$ cat src/rtl/level_room_engine.sv
// Room engine for one H.E.R.O. level: loadable wall table, bomb/spider/miner
// game state and a two-stage box renderer feeding the VGA mixer.
module level_room_engine #(
    parameter int NUM_WALLS   = 8,
    parameter int COORD_W     = 10,
    parameter int H_RES       = 640,
    parameter int V_RES       = 480,
    parameter int CHAR_HX     = 13,
    parameter int CHAR_HY     = 28,
    parameter int EN_HX       = 7,
    parameter int EN_HY       = 5,
    parameter int EN_X        = 250,
    parameter int EN_Y_MIN    = 140,
    parameter int EN_Y_MAX    = 230,
    parameter int EN_STEP     = 2,
    parameter int MIN_X       = 550,
    parameter int MIN_Y       = 233,
    parameter int MIN_HX      = 15,
    parameter int MIN_HY      = 17,
    parameter int BOMB_H      = 10,
    parameter int BLAST_R     = 40,
    parameter int FUSE_FRAMES = 3
) (
    input  logic                         clk,
    input  logic                         rst_n,
    input  logic                         enable,
    input  logic                         active,
    input  logic [COORD_W-1:0]           col,
    input  logic [COORD_W-1:0]           row,
    input  logic                         frame_tick,
    input  logic [COORD_W-1:0]           char_pos_x,
    input  logic [COORD_W-1:0]           char_pos_y,
    input  logic                         bomb_drop,
    input  logic                         cfg_we,
    input  logic [$clog2(NUM_WALLS)-1:0] cfg_idx,
    input  logic [COORD_W-1:0]           cfg_l,
    input  logic [COORD_W-1:0]           cfg_r,
    input  logic [COORD_W-1:0]           cfg_u,
    input  logic [COORD_W-1:0]           cfg_d,
    input  logic                         cfg_brk,
    output logic [7:0]                   VGA_R,
    output logic [7:0]                   VGA_G,
    output logic [7:0]                   VGA_B,
    output logic                         coll,
    output logic                         coll_miner,
    output logic                         death,
    output logic                         bomb_active,
    output logic [NUM_WALLS-1:0]         walls_alive
);

    localparam int IDX_W  = $clog2(NUM_WALLS);
    localparam int EW     = COORD_W + 2;
    localparam int FUSE_W = $clog2(FUSE_FRAMES + 1);

    typedef logic [EW-1:0] ext_t;
    typedef enum logic [1:0] {BOMB_IDLE, BOMB_LIT, BOMB_BLAST} bomb_state_t;

    localparam ext_t HX_E      = ext_t'(CHAR_HX);
    localparam ext_t HY_E      = ext_t'(CHAR_HY);
    localparam ext_t H_RES_E   = ext_t'(H_RES);
    localparam ext_t V_RES_E   = ext_t'(V_RES);
    localparam ext_t EN_X_E    = ext_t'(EN_X);
    localparam ext_t EN_HX_E   = ext_t'(EN_HX);
    localparam ext_t EN_HY_E   = ext_t'(EN_HY);
    localparam ext_t MIN_X_E   = ext_t'(MIN_X);
    localparam ext_t MIN_Y_E   = ext_t'(MIN_Y);
    localparam ext_t MIN_HX_E  = ext_t'(MIN_HX);
    localparam ext_t MIN_HY_E  = ext_t'(MIN_HY);
    localparam ext_t BOMB_H_E  = ext_t'(BOMB_H);
    localparam ext_t BLAST_R_E = ext_t'(BLAST_R);
    localparam logic [COORD_W-1:0] Y_MIN = COORD_W'(EN_Y_MIN);
    localparam logic [COORD_W-1:0] Y_MAX = COORD_W'(EN_Y_MAX);
    localparam logic [COORD_W-1:0] Y_STEP = COORD_W'(EN_STEP);

    function automatic ext_t ext(input logic [COORD_W-1:0] v);
        return {{(EW-COORD_W){1'b0}}, v};
    endfunction

    // Inclusive overlap of the span c±h with [lo,hi], written with additions only
    // so nothing wraps below zero.
    function automatic logic span_hit(input ext_t c, input ext_t h, input ext_t lo, input ext_t hi);
        return (c + h >= lo) && (hi + h >= c);
    endfunction

    function automatic logic strict_in(input ext_t p, input ext_t c, input ext_t h);
        return (p + h > c) && (p < c + h);
    endfunction

    logic [COORD_W-1:0] wall_l [NUM_WALLS];
    logic [COORD_W-1:0] wall_r [NUM_WALLS];
    logic [COORD_W-1:0] wall_u [NUM_WALLS];
    logic [COORD_W-1:0] wall_d [NUM_WALLS];
    logic [NUM_WALLS-1:0] wall_brk, wall_valid, wall_live;

    bomb_state_t         bomb_state;
    logic [FUSE_W-1:0]   fuse;
    logic [COORD_W-1:0]  bomb_x, bomb_y;
    logic [COORD_W-1:0]  spider_y, spider_y_next;
    logic                spider_down, spider_down_next, spider_alive;

    ext_t hx, hy, bx, by, sy, px, py;
    logic edge_hit, spider_touch, miner_touch, blast_hero, blast_spider;
    logic [NUM_WALLS-1:0] wall_hit, blast_clear;
    logic pix_hero, pix_spider, pix_miner, pix_bomb, pix_wall_u, pix_wall_b;

    logic s1_hero, s1_spider, s1_miner, s1_bomb, s1_wall_u, s1_wall_b, s1_show;

    always_comb begin
        // NOTE: every always_comb output gets a default first so no path can infer a latch.
        hx           = ext(char_pos_x);
        hy           = ext(char_pos_y);
        bx           = ext(bomb_x);
        by           = ext(bomb_y);
        sy           = ext(spider_y);
        px           = ext(col);
        py           = ext(row);
        wall_hit     = '0;
        blast_clear  = '0;
        pix_wall_u   = 1'b0;
        pix_wall_b   = 1'b0;

        edge_hit = (hx <= HX_E) || (hx + HX_E >= H_RES_E) ||
                   (hy <= HY_E) || (hy + HY_E >= V_RES_E);

        for (int i = 0; i < NUM_WALLS; i++) begin
            wall_hit[i] = wall_valid[i] && wall_live[i] &&
                          span_hit(hx, HX_E, ext(wall_l[i]), ext(wall_r[i])) &&
                          span_hit(hy, HY_E, ext(wall_u[i]), ext(wall_d[i]));
            blast_clear[i] = wall_valid[i] && wall_brk[i] &&
                             span_hit(bx, BLAST_R_E, ext(wall_l[i]), ext(wall_r[i])) &&
                             span_hit(by, BLAST_R_E, ext(wall_u[i]), ext(wall_d[i]));
            if (wall_valid[i] && wall_live[i] &&
                col > wall_l[i] && col < wall_r[i] && row > wall_u[i] && row < wall_d[i]) begin
                if (wall_brk[i]) pix_wall_b = 1'b1;
                else             pix_wall_u = 1'b1;
            end
        end

        spider_touch = span_hit(hx, HX_E + EN_HX_E, EN_X_E, EN_X_E) &&
                       span_hit(hy, HY_E + EN_HY_E, sy, sy);
        miner_touch  = span_hit(hx, HX_E + MIN_HX_E, MIN_X_E, MIN_X_E) &&
                       span_hit(hy, HY_E + MIN_HY_E, MIN_Y_E, MIN_Y_E);
        blast_hero   = span_hit(hx, HX_E + BLAST_R_E, bx, bx) &&
                       span_hit(hy, HY_E + BLAST_R_E, by, by);
        blast_spider = span_hit(EN_X_E, EN_HX_E + BLAST_R_E, bx, bx) &&
                       span_hit(sy, EN_HY_E + BLAST_R_E, by, by);

        pix_hero   = strict_in(px, hx, HX_E) && strict_in(py, hy, HY_E);
        pix_spider = spider_alive && strict_in(px, EN_X_E, EN_HX_E) && strict_in(py, sy, EN_HY_E);
        pix_miner  = !coll_miner && strict_in(px, MIN_X_E, MIN_HX_E) && strict_in(py, MIN_Y_E, MIN_HY_E);
        pix_bomb   = (bomb_state == BOMB_LIT) && strict_in(px, bx, BOMB_H_E) && strict_in(py, by, BOMB_H_E);
    end

    // Spider bounce: saturate at the bound and turn round on that same tick.
    always_comb begin
        spider_y_next    = spider_y;
        spider_down_next = spider_down;
        if (spider_down) begin
            if (spider_y + Y_STEP >= Y_MAX) begin
                spider_y_next    = Y_MAX;
                spider_down_next = 1'b0;
            end else begin
                spider_y_next = spider_y + Y_STEP;
            end
        end else begin
            if (spider_y <= Y_MIN + Y_STEP) begin
                spider_y_next    = Y_MIN;
                spider_down_next = 1'b1;
            end else begin
                spider_y_next = spider_y - Y_STEP;
            end
        end
    end

    // NOTE: wall coordinates are plain storage with no reset; wall_valid gates every use.
    always_ff @(posedge clk) begin
        if (cfg_we) begin
            wall_l[cfg_idx] <= cfg_l;
            wall_r[cfg_idx] <= cfg_r;
            wall_u[cfg_idx] <= cfg_u;
            wall_d[cfg_idx] <= cfg_d;
        end
    end

    // NOTE: all state below uses non-blocking assignments so every read sees pre-edge values.
    always_ff @(posedge clk) begin
        if (!rst_n) begin
            wall_brk     <= '0;
            wall_valid   <= '0;
            wall_live    <= '0;
            walls_alive  <= '0;
            coll         <= 1'b0;
            coll_miner   <= 1'b0;
            death        <= 1'b0;
            spider_y     <= Y_MIN;
            spider_down  <= 1'b1;
            spider_alive <= 1'b1;
            bomb_state   <= BOMB_IDLE;
            bomb_active  <= 1'b0;
            fuse         <= '0;
            bomb_x       <= '0;
            bomb_y       <= '0;
        end else begin
            coll        <= enable && (edge_hit || (|wall_hit));
            walls_alive <= wall_valid & wall_live;

            if (enable && miner_touch)
                coll_miner <= 1'b1;
            if ((enable && spider_alive && spider_touch) ||
                (bomb_state == BOMB_BLAST && blast_hero))
                death <= 1'b1;

            if (enable && frame_tick && spider_alive) begin
                spider_y    <= spider_y_next;
                spider_down <= spider_down_next;
            end
            if (bomb_state == BOMB_BLAST && blast_spider)
                spider_alive <= 1'b0;

            // A table write on the blast cycle takes priority over the clear.
            for (int i = 0; i < NUM_WALLS; i++) begin
                if (cfg_we && cfg_idx == IDX_W'(i)) begin
                    wall_brk[i]   <= cfg_brk;
                    wall_valid[i] <= 1'b1;
                    wall_live[i]  <= 1'b1;
                end else if (bomb_state == BOMB_BLAST && blast_clear[i]) begin
                    wall_live[i] <= 1'b0;
                end
            end

            case (bomb_state)
                BOMB_IDLE: begin
                    if (enable && bomb_drop) begin
                        bomb_x      <= char_pos_x;
                        bomb_y      <= char_pos_y;
                        fuse        <= FUSE_W'(FUSE_FRAMES);
                        bomb_state  <= BOMB_LIT;
                        bomb_active <= 1'b1;
                    end
                end
                BOMB_LIT: begin
                    if (enable && frame_tick) begin
                        if (fuse == FUSE_W'(1)) bomb_state <= BOMB_BLAST;
                        else                    fuse <= fuse - FUSE_W'(1);
                    end
                end
                BOMB_BLAST: begin
                    bomb_state  <= BOMB_IDLE;
                    bomb_active <= 1'b0;
                end
                default: begin
                    bomb_state  <= BOMB_IDLE;
                    bomb_active <= 1'b0;
                end
            endcase
        end
    end

    always_ff @(posedge clk) begin
        if (!rst_n) begin
            s1_hero   <= 1'b0;
            s1_spider <= 1'b0;
            s1_miner  <= 1'b0;
            s1_bomb   <= 1'b0;
            s1_wall_u <= 1'b0;
            s1_wall_b <= 1'b0;
            s1_show   <= 1'b0;
            VGA_R     <= 8'h00;
            VGA_G     <= 8'h00;
            VGA_B     <= 8'h00;
        end else begin
            s1_hero   <= pix_hero;
            s1_spider <= pix_spider;
            s1_miner  <= pix_miner;
            s1_bomb   <= pix_bomb;
            s1_wall_u <= pix_wall_u;
            s1_wall_b <= pix_wall_b;
            s1_show   <= active && enable;
            if (s1_show) begin
                VGA_R <= (s1_hero ? 8'hC8 : 8'h00) | (s1_spider ? 8'hC8 : 8'h00) |
                         (s1_wall_u ? 8'hFF : 8'h00);
                VGA_G <= s1_miner ? 8'hC8 : 8'h00;
                VGA_B <= (s1_wall_b || s1_bomb) ? 8'hFF : 8'h00;
            end else begin
                VGA_R <= 8'h00;
                VGA_G <= 8'h00;
                VGA_B <= 8'h00;
            end
        end
    end

endmodule
$ cat config.mk
export PLATFORM = ihp-sg13g2
export DESIGN_NAME = level_room_engine
export DESIGN_NICKNAME = d
export VERILOG_FILES = /design/src/rtl/level_room_engine.sv
export SDC_FILE = /design/constraint.sdc
export NUM_CORES = 2
export LEC_CHECK = 0
export BUFFER_PORTS_ARGS = -buffer_cell sg13g2_buf_4
export CORE_ASPECT_RATIO = 0.6
export CORE_UTILIZATION = 30
export DETAILED_ROUTE_END_ITERATION = 10
export RECOVER_POWER = 100
export SLEW_MARGIN = 0
export SYNTH_ARGS = -nofsm -noshare
export SYNTH_HDL_FRONTEND = slang
export SYNTH_SLANG_ARGS = --single-unit
$ cat constraint.sdc
create_clock -name clk -period 2.55 [get_ports clk]
set_clock_uncertainty 0.05 [all_clocks]
set_input_delay 0.255 -clock clk [delete_from_list [all_inputs] [get_ports clk]]
set_output_delay 0.255 -clock clk [all_outputs]
set_load 0.01 [all_outputs]
Word level (Yosys, flattened, before mapping) --
Memory sizes are Yosys's and may differ from the RTL's. Index checks and enable logic that the tools add are counted. Widths: inputs -> output; s select.
Operators by class: add/subtract/negate cells 62, $lt $le $gt $ge 134, reduce and logical (&&, ||, !) cells 189, mux-type cells 71, bitwise gates (word level) 4, equality and inequality tests 14
Operator list (count):
- $ge 11x10->1 | 42
- $ge 12x10->1 | 30
- $add 10x6->11 const B | 26
- $add 10x4->11 const B | 15
- $logic_and 1x1->1 | 165
- $gt 10x10->1 | 16
- $lt 10x10->1 | 16
- $add 10x5->11 const B | 13
- $gt 11x10->1 | 5
- $lt 10x11->1 | 5
- $mux 1 | 54
- $mux 8 | 5
- $add 10x3->11 const B | 3
- $ge 11x8->1 const B | 3
- $ge 9x10->1 const A | 3
- $mux 10 | 3
- $add 10x7->11 const B | 2
- $gt 11x8->1 const B | 2
- $reduce_bool 2->1 | 9
- $or 8x8->8 | 2
- $eq 3x3->1 const B | 4
- $ge 12x10->1 const B | 1
- $ge 12x9->1 const B | 1
- $mux 2 | 6
- 31 further kinds | 43
Storage, ports and cells: word-level logic and storage cells 524, register bits after elaboration 103, bits of input ports 91, RAM bits 320, memories 4
Memories:
- wall_d | depth 8, bits a word 10, read ports 8, clocked after Yosys merged registers in 0, wr ports 1, RTL line 92 | logic [COORD_W-1:0] wall_d [NUM_WALLS];
- wall_l | depth 8, bits a word 10, read ports 8, clocked after Yosys merged registers in 0, wr ports 1, RTL line 89 | logic [COORD_W-1:0] wall_l [NUM_WALLS];
- wall_r | depth 8, bits a word 10, read ports 8, clocked after Yosys merged registers in 0, wr ports 1, RTL line 90 | logic [COORD_W-1:0] wall_r [NUM_WALLS];
- wall_u | depth 8, bits a word 10, read ports 8, clocked after Yosys merged registers in 0, wr ports 1, RTL line 91 | logic [COORD_W-1:0] wall_u [NUM_WALLS];

Depth between registers and ports, before layout --
An unclocked memory read counts as a cell.
word-level depth 21, depth in mapped cells 17

Least setup slack after synthesis --
Ideal clock, no wire load.
path type input to register, start in char_pos_x[1], end reg coll, required time 2.381 ns, data arrival time 1.763 ns, setup time 0.119 ns, stages on the path 14, setup slack 0.618 ns, cells stage by stage buf_8 > inv_8 > o21ai_1 > nand4_1 > buf_4 > or3_1 > a221oi_1 > a221oi_1 > a221oi_1 > nand2_1 > a21o_1 > a221oi_1 > nor4_2 > a21o_1
On the way: cells in the longest elaborated chain, start to end 8, elaborated cells between the ends (all ways) 49, those cells by class 1 x add/sub; 18 x order compare; 30 x reduce/logical
Ends and longest elaborated chain:
- from (decl) | RTL line 31 | input logic [COORD_W-1:0] char_pos_x,
- $add 10x4->11 | RTL line 82, 122
- $ge 12x10->1 | RTL line 82 | return (c + h >= lo) && (hi + h >= c);
- $logic_and 1x1->1 | RTL line 82
- $logic_and 1x1->1 | RTL line 126 | wall_hit[i] = wall_valid[i] && wall_live[i] &&
- $logic_and 1x1->1 | RTL line 127 | span_hit(hx, HX_E, ext(wall_l[i]), ext(wall_r[i])) &&
- $reduce_or 8->1 | RTL line 204 | coll <= enable && (edge_hit || (|wall_hit));
- $logic_or 1x1->1 * | RTL line 204
- $logic_and 1x1->1 * | RTL line 204
- to (signal assigned) | RTL line 204
- to (decl) | RTL line 44 | output logic coll,
Every way passes the cells marked *; elsewhere a longest branch is shown, timed or not. A chain may end at the register's enable or synchronous reset.

==> reports/metrics.cfg <==
[sta]
setup_slack_ns = -0.0600
fin_crit_ns = 2.61
clock.fmax_mhz = 383
finalSetupViolations = 4
tightest_slew_ns = 0.629
finalHoldViolations = 0
finalCritPeriodShare = 1.02
holdWs_ns = 0.115
max_slew_margin = 0.749
tns_ns = -0.172
slew_viol_final = 0
drv_fanout = 0

[setup_path]
critPathCaptureType = flip-flop
crit_required_ns = 2.72
crit_arrival_ns = 2.78
crit_fanout = 7
worst_setup_path_start_kind = flip-flop
path_class = flip-flop to flip-flop

[floorplan]
start_util = 0.302
core_mm2 = 0.284
ioPinCount = 127
die_w_um = 725
dieArea_mm2 = 0.326
rows = 109
dieHeight_um = 449
tap_cells = 0

[finish]
fill_cells = 19200
seq_area_mm2 = 0.0197
post-route-util = 0.336
drive_above_1_share = 0.0651
multiInputGateArea_mm2 = 0.0549
finalNetCount = 8354
syn_to_final_growth_pct = 11.3

[logic_synthesis]
yosysWarnings = 1
synth_area_leader_cell = dfrbpq_1
synthCells = 7441
ys_types = 43
synthFlopType = dfrbpq_1
ys_ff_latch = 402
post_synth.cell_area_avg_um2 = 11.5
synth_top_area_share = 0.230
synth_area_leaders = dfrbpq_1 (23%), o21ai_1 (12%), nand2_1 (6.8%), a21oi_1 (6.4%), buf_1 (5.7%)
syn_area_mm2 = 0.0857
yosysSeqAreaShare = 0.230

[worst_hold_path]
hold_path.class = input pin to flip-flop

[drt]
initialDrtViolationCount = 5684
wl_per_cell_um = 41.8
ant_nets = 0
first_pass_iters = 6
wl_metal4_mm = 19.9
route.vias.total = 59400
metal3_length_mm = 187
routed_wl_mm = 346
vias_per_cell = 7.18
drc = 0
wl_metal2_mm = 108

[power_and_ir_drop]
intPower_mw = 17.2
seq_power_share = 0.411
power_density_mw_per_mm2 = 286
switching_share = 0.367
finalPower_mw = 27.3
ir_worst_vdd_mv = 10.8
switchingPower_mw = 10.0
combPwrFrac = 0.366
clock_power_share = 0.223
power_leakage_nw = 12200

[clock_network]
cts_buffers = 60
clkLatencyLatePin_ns = 0.35
path_clk_slew_ns = 0.03
cts_tree = built
htreeDepth = 3
cts_root_buffer = buf_16
cts_buffer_depth = 3
cts.sink_count = 402

[global_routing]
grtUsagemetal3 = 0.268
gr-total-overflow = 0
grt.busiest_layer = Metal3
metal4_usage = 0.00548
grt_pass1_vias = 55100
grt_max_degree = 9
grt_usage = 0.131
antenna_found_initial = 2
grt_pass1_wl_mm = 473
gr-usage-metal2 = 0.199

[status]
violations = negative setup slack
status = finished with violations

[place]
hpwl_mm = 297
finalWeightedCongestion = 0.760
io_buffers = 121
pre_cts_ws_ns = -0.247

[flow_run]
max-cap-violations = 0

-- state kept, by name, indices dropped and copies added, names as in the netlist, 2 cells and up --
register / count
VGA_R: 2
bomb_state: 2
bomb_x: 10
bomb_y: 10
fuse: 2
spider_y: 9
wall_brk: 8
wall_d: 80
wall_l: 80
wall_live: 8
wall_r: 80
wall_u: 80
wall_valid: 8
walls_alive: 8
-- power by group through the flow --
stage | clock (mW) | combinational [mW] | sequential, mW
floorplan | 0 | 7.12 | 10.1
global placement | 0 | 9.14 | 11.1
finish | 6.08 | 9.98 | 11.2
detailed placement | 0 | 9.38 | 11.2
CTS | 6.06 | 9.47 | 11.1
global route | 6.32 | 10.4 | 11.3
-- cell usage after synthesis, types with 26 or more instances --
library cell	n
buf_2	266
nor3_1	235
nor4_1	109
a22oi_1	232
dfrbpq_1	402
xnor2_1	131
or2_1	115
a21oi_1	600
nor2_1	657
a21o_1	137
buf_8	26
or3_1	29
nand3b_1	35
inv_1	276
nand3_1	265
nand4_1	96
buf_4	88
and3_1	43
buf_1	676
nor2b_1	180
nand2b_1	204
nand2_1	806
mux2_1	154
and2_1	132
o21ai_1	1100
and4_1	29
a221oi_1	276
xor2_1	41
-- layout by cell type (no fill, tap or decap), types with 9 or more instances in the layout --
| master | count |
|---|---|
| a21o_1 | 137 |
| a21oi_1 | 600 |
| a21oi_2 | 9 |
| a221oi_1 | 276 |
| a22oi_1 | 232 |
| and2_1 | 131 |
| and3_1 | 43 |
| and4_1 | 29 |
| buf_1 | 968 |
| buf_16 | 66 |
| buf_2 | 170 |
| buf_4 | 171 |
| buf_8 | 45 |
| dfrbpq_1 | 399 |
| dlygate4sd2_1 | 22 |
| dlygate4sd3_1 | 41 |
| inv_1 | 276 |
| inv_2 | 23 |
| mux2_1 | 154 |
| nand2_1 | 806 |
| nand2_2 | 16 |
| nand2b_1 | 204 |
| nand3_1 | 265 |
| nand3b_1 | 35 |
| nand4_1 | 96 |
| nor2_1 | 653 |
| nor2b_1 | 180 |
| nor3_1 | 233 |
| nor4_1 | 105 |
| o21ai_1 | 1100 |
| or2_1 | 115 |
| or3_1 | 29 |
| or4_1 | 21 |
| tiehi | 402 |
| xnor2_1 | 131 |
| xor2_1 | 41 |
-- metal layers --
metal	part of all wire	vias to the layer above
Metal1	-	27200
Metal2	0.31	26800
Metal3	0.54	4522
Metal4	0.058	888
Metal5	0.092	-
-- worst paths after layout --
check                from           end  slack, ns  cells past startpoint
max          wall_d[5][6]          coll      -0.06                     12
min              cfg_d[9]  wall_d[5][9]       0.11                      3
min reg2reg      s1_miner      VGA_G[6]       0.25                      1
max reg2reg  wall_d[5][6]          coll      -0.06                     12
-- final cells by class --
cell class | count | share of cell area
Clock buffer | 66 | 0.0314
Antenna cell | 2 | 0.000114
Tie cell | 407 | 0.0310
Multi-Input combinational cell | 5673 | 0.575
Inverter | 302 | 0.0180
Timing Repair Buffer | 1417 | 0.137
Sequential cell | 402 | 0.207
-- worst max-delay path, stage by stage, from the launching register on --
cell      delay [ns]
dfrbpq_1        0.28
inv_1           0.20
nor4_2          0.30
and2_1          0.20
o21ai_1         0.15
nand3_1         0.15
nand4_1         0.26
a221oi_1        0.24
o21ai_1         0.11
nor4_2          0.21
a22oi_1         0.11
nand4_1         0.12
a21o_1          0.13
-- kinds of logic after synthesis --
logic type / synth area share
compound gates: 0.278
xor+xnor: 0.0291
flops: 0.230
buf+inv: 0.131
mux: 0.0326
other cells: 0.000169
simple gates: 0.300
-- through the flow --
step	std cells	instance area, µm²
floorplan	7846	88600
global placement	8155	91700
detailed placement	8155	91700
CTS	8259	95300
global route	8269	95300
finish	8269	95300
-- timing repair --
| item | 4_1_cts | 5_1_grt |
|---|---|---|
| gates resized for setup | 1 | 17 |
| hold buffers | 37 | 4 |
| pin swaps | 1 | 5 |
| endpoints found under the setup margin | 2 | 8 |
| endpoints found under the hold margin | 180 | 3 |
| setup buffers | 1 | 4 |
| cloned | 0 | 0 |
(Power assumes the default switching activity.)
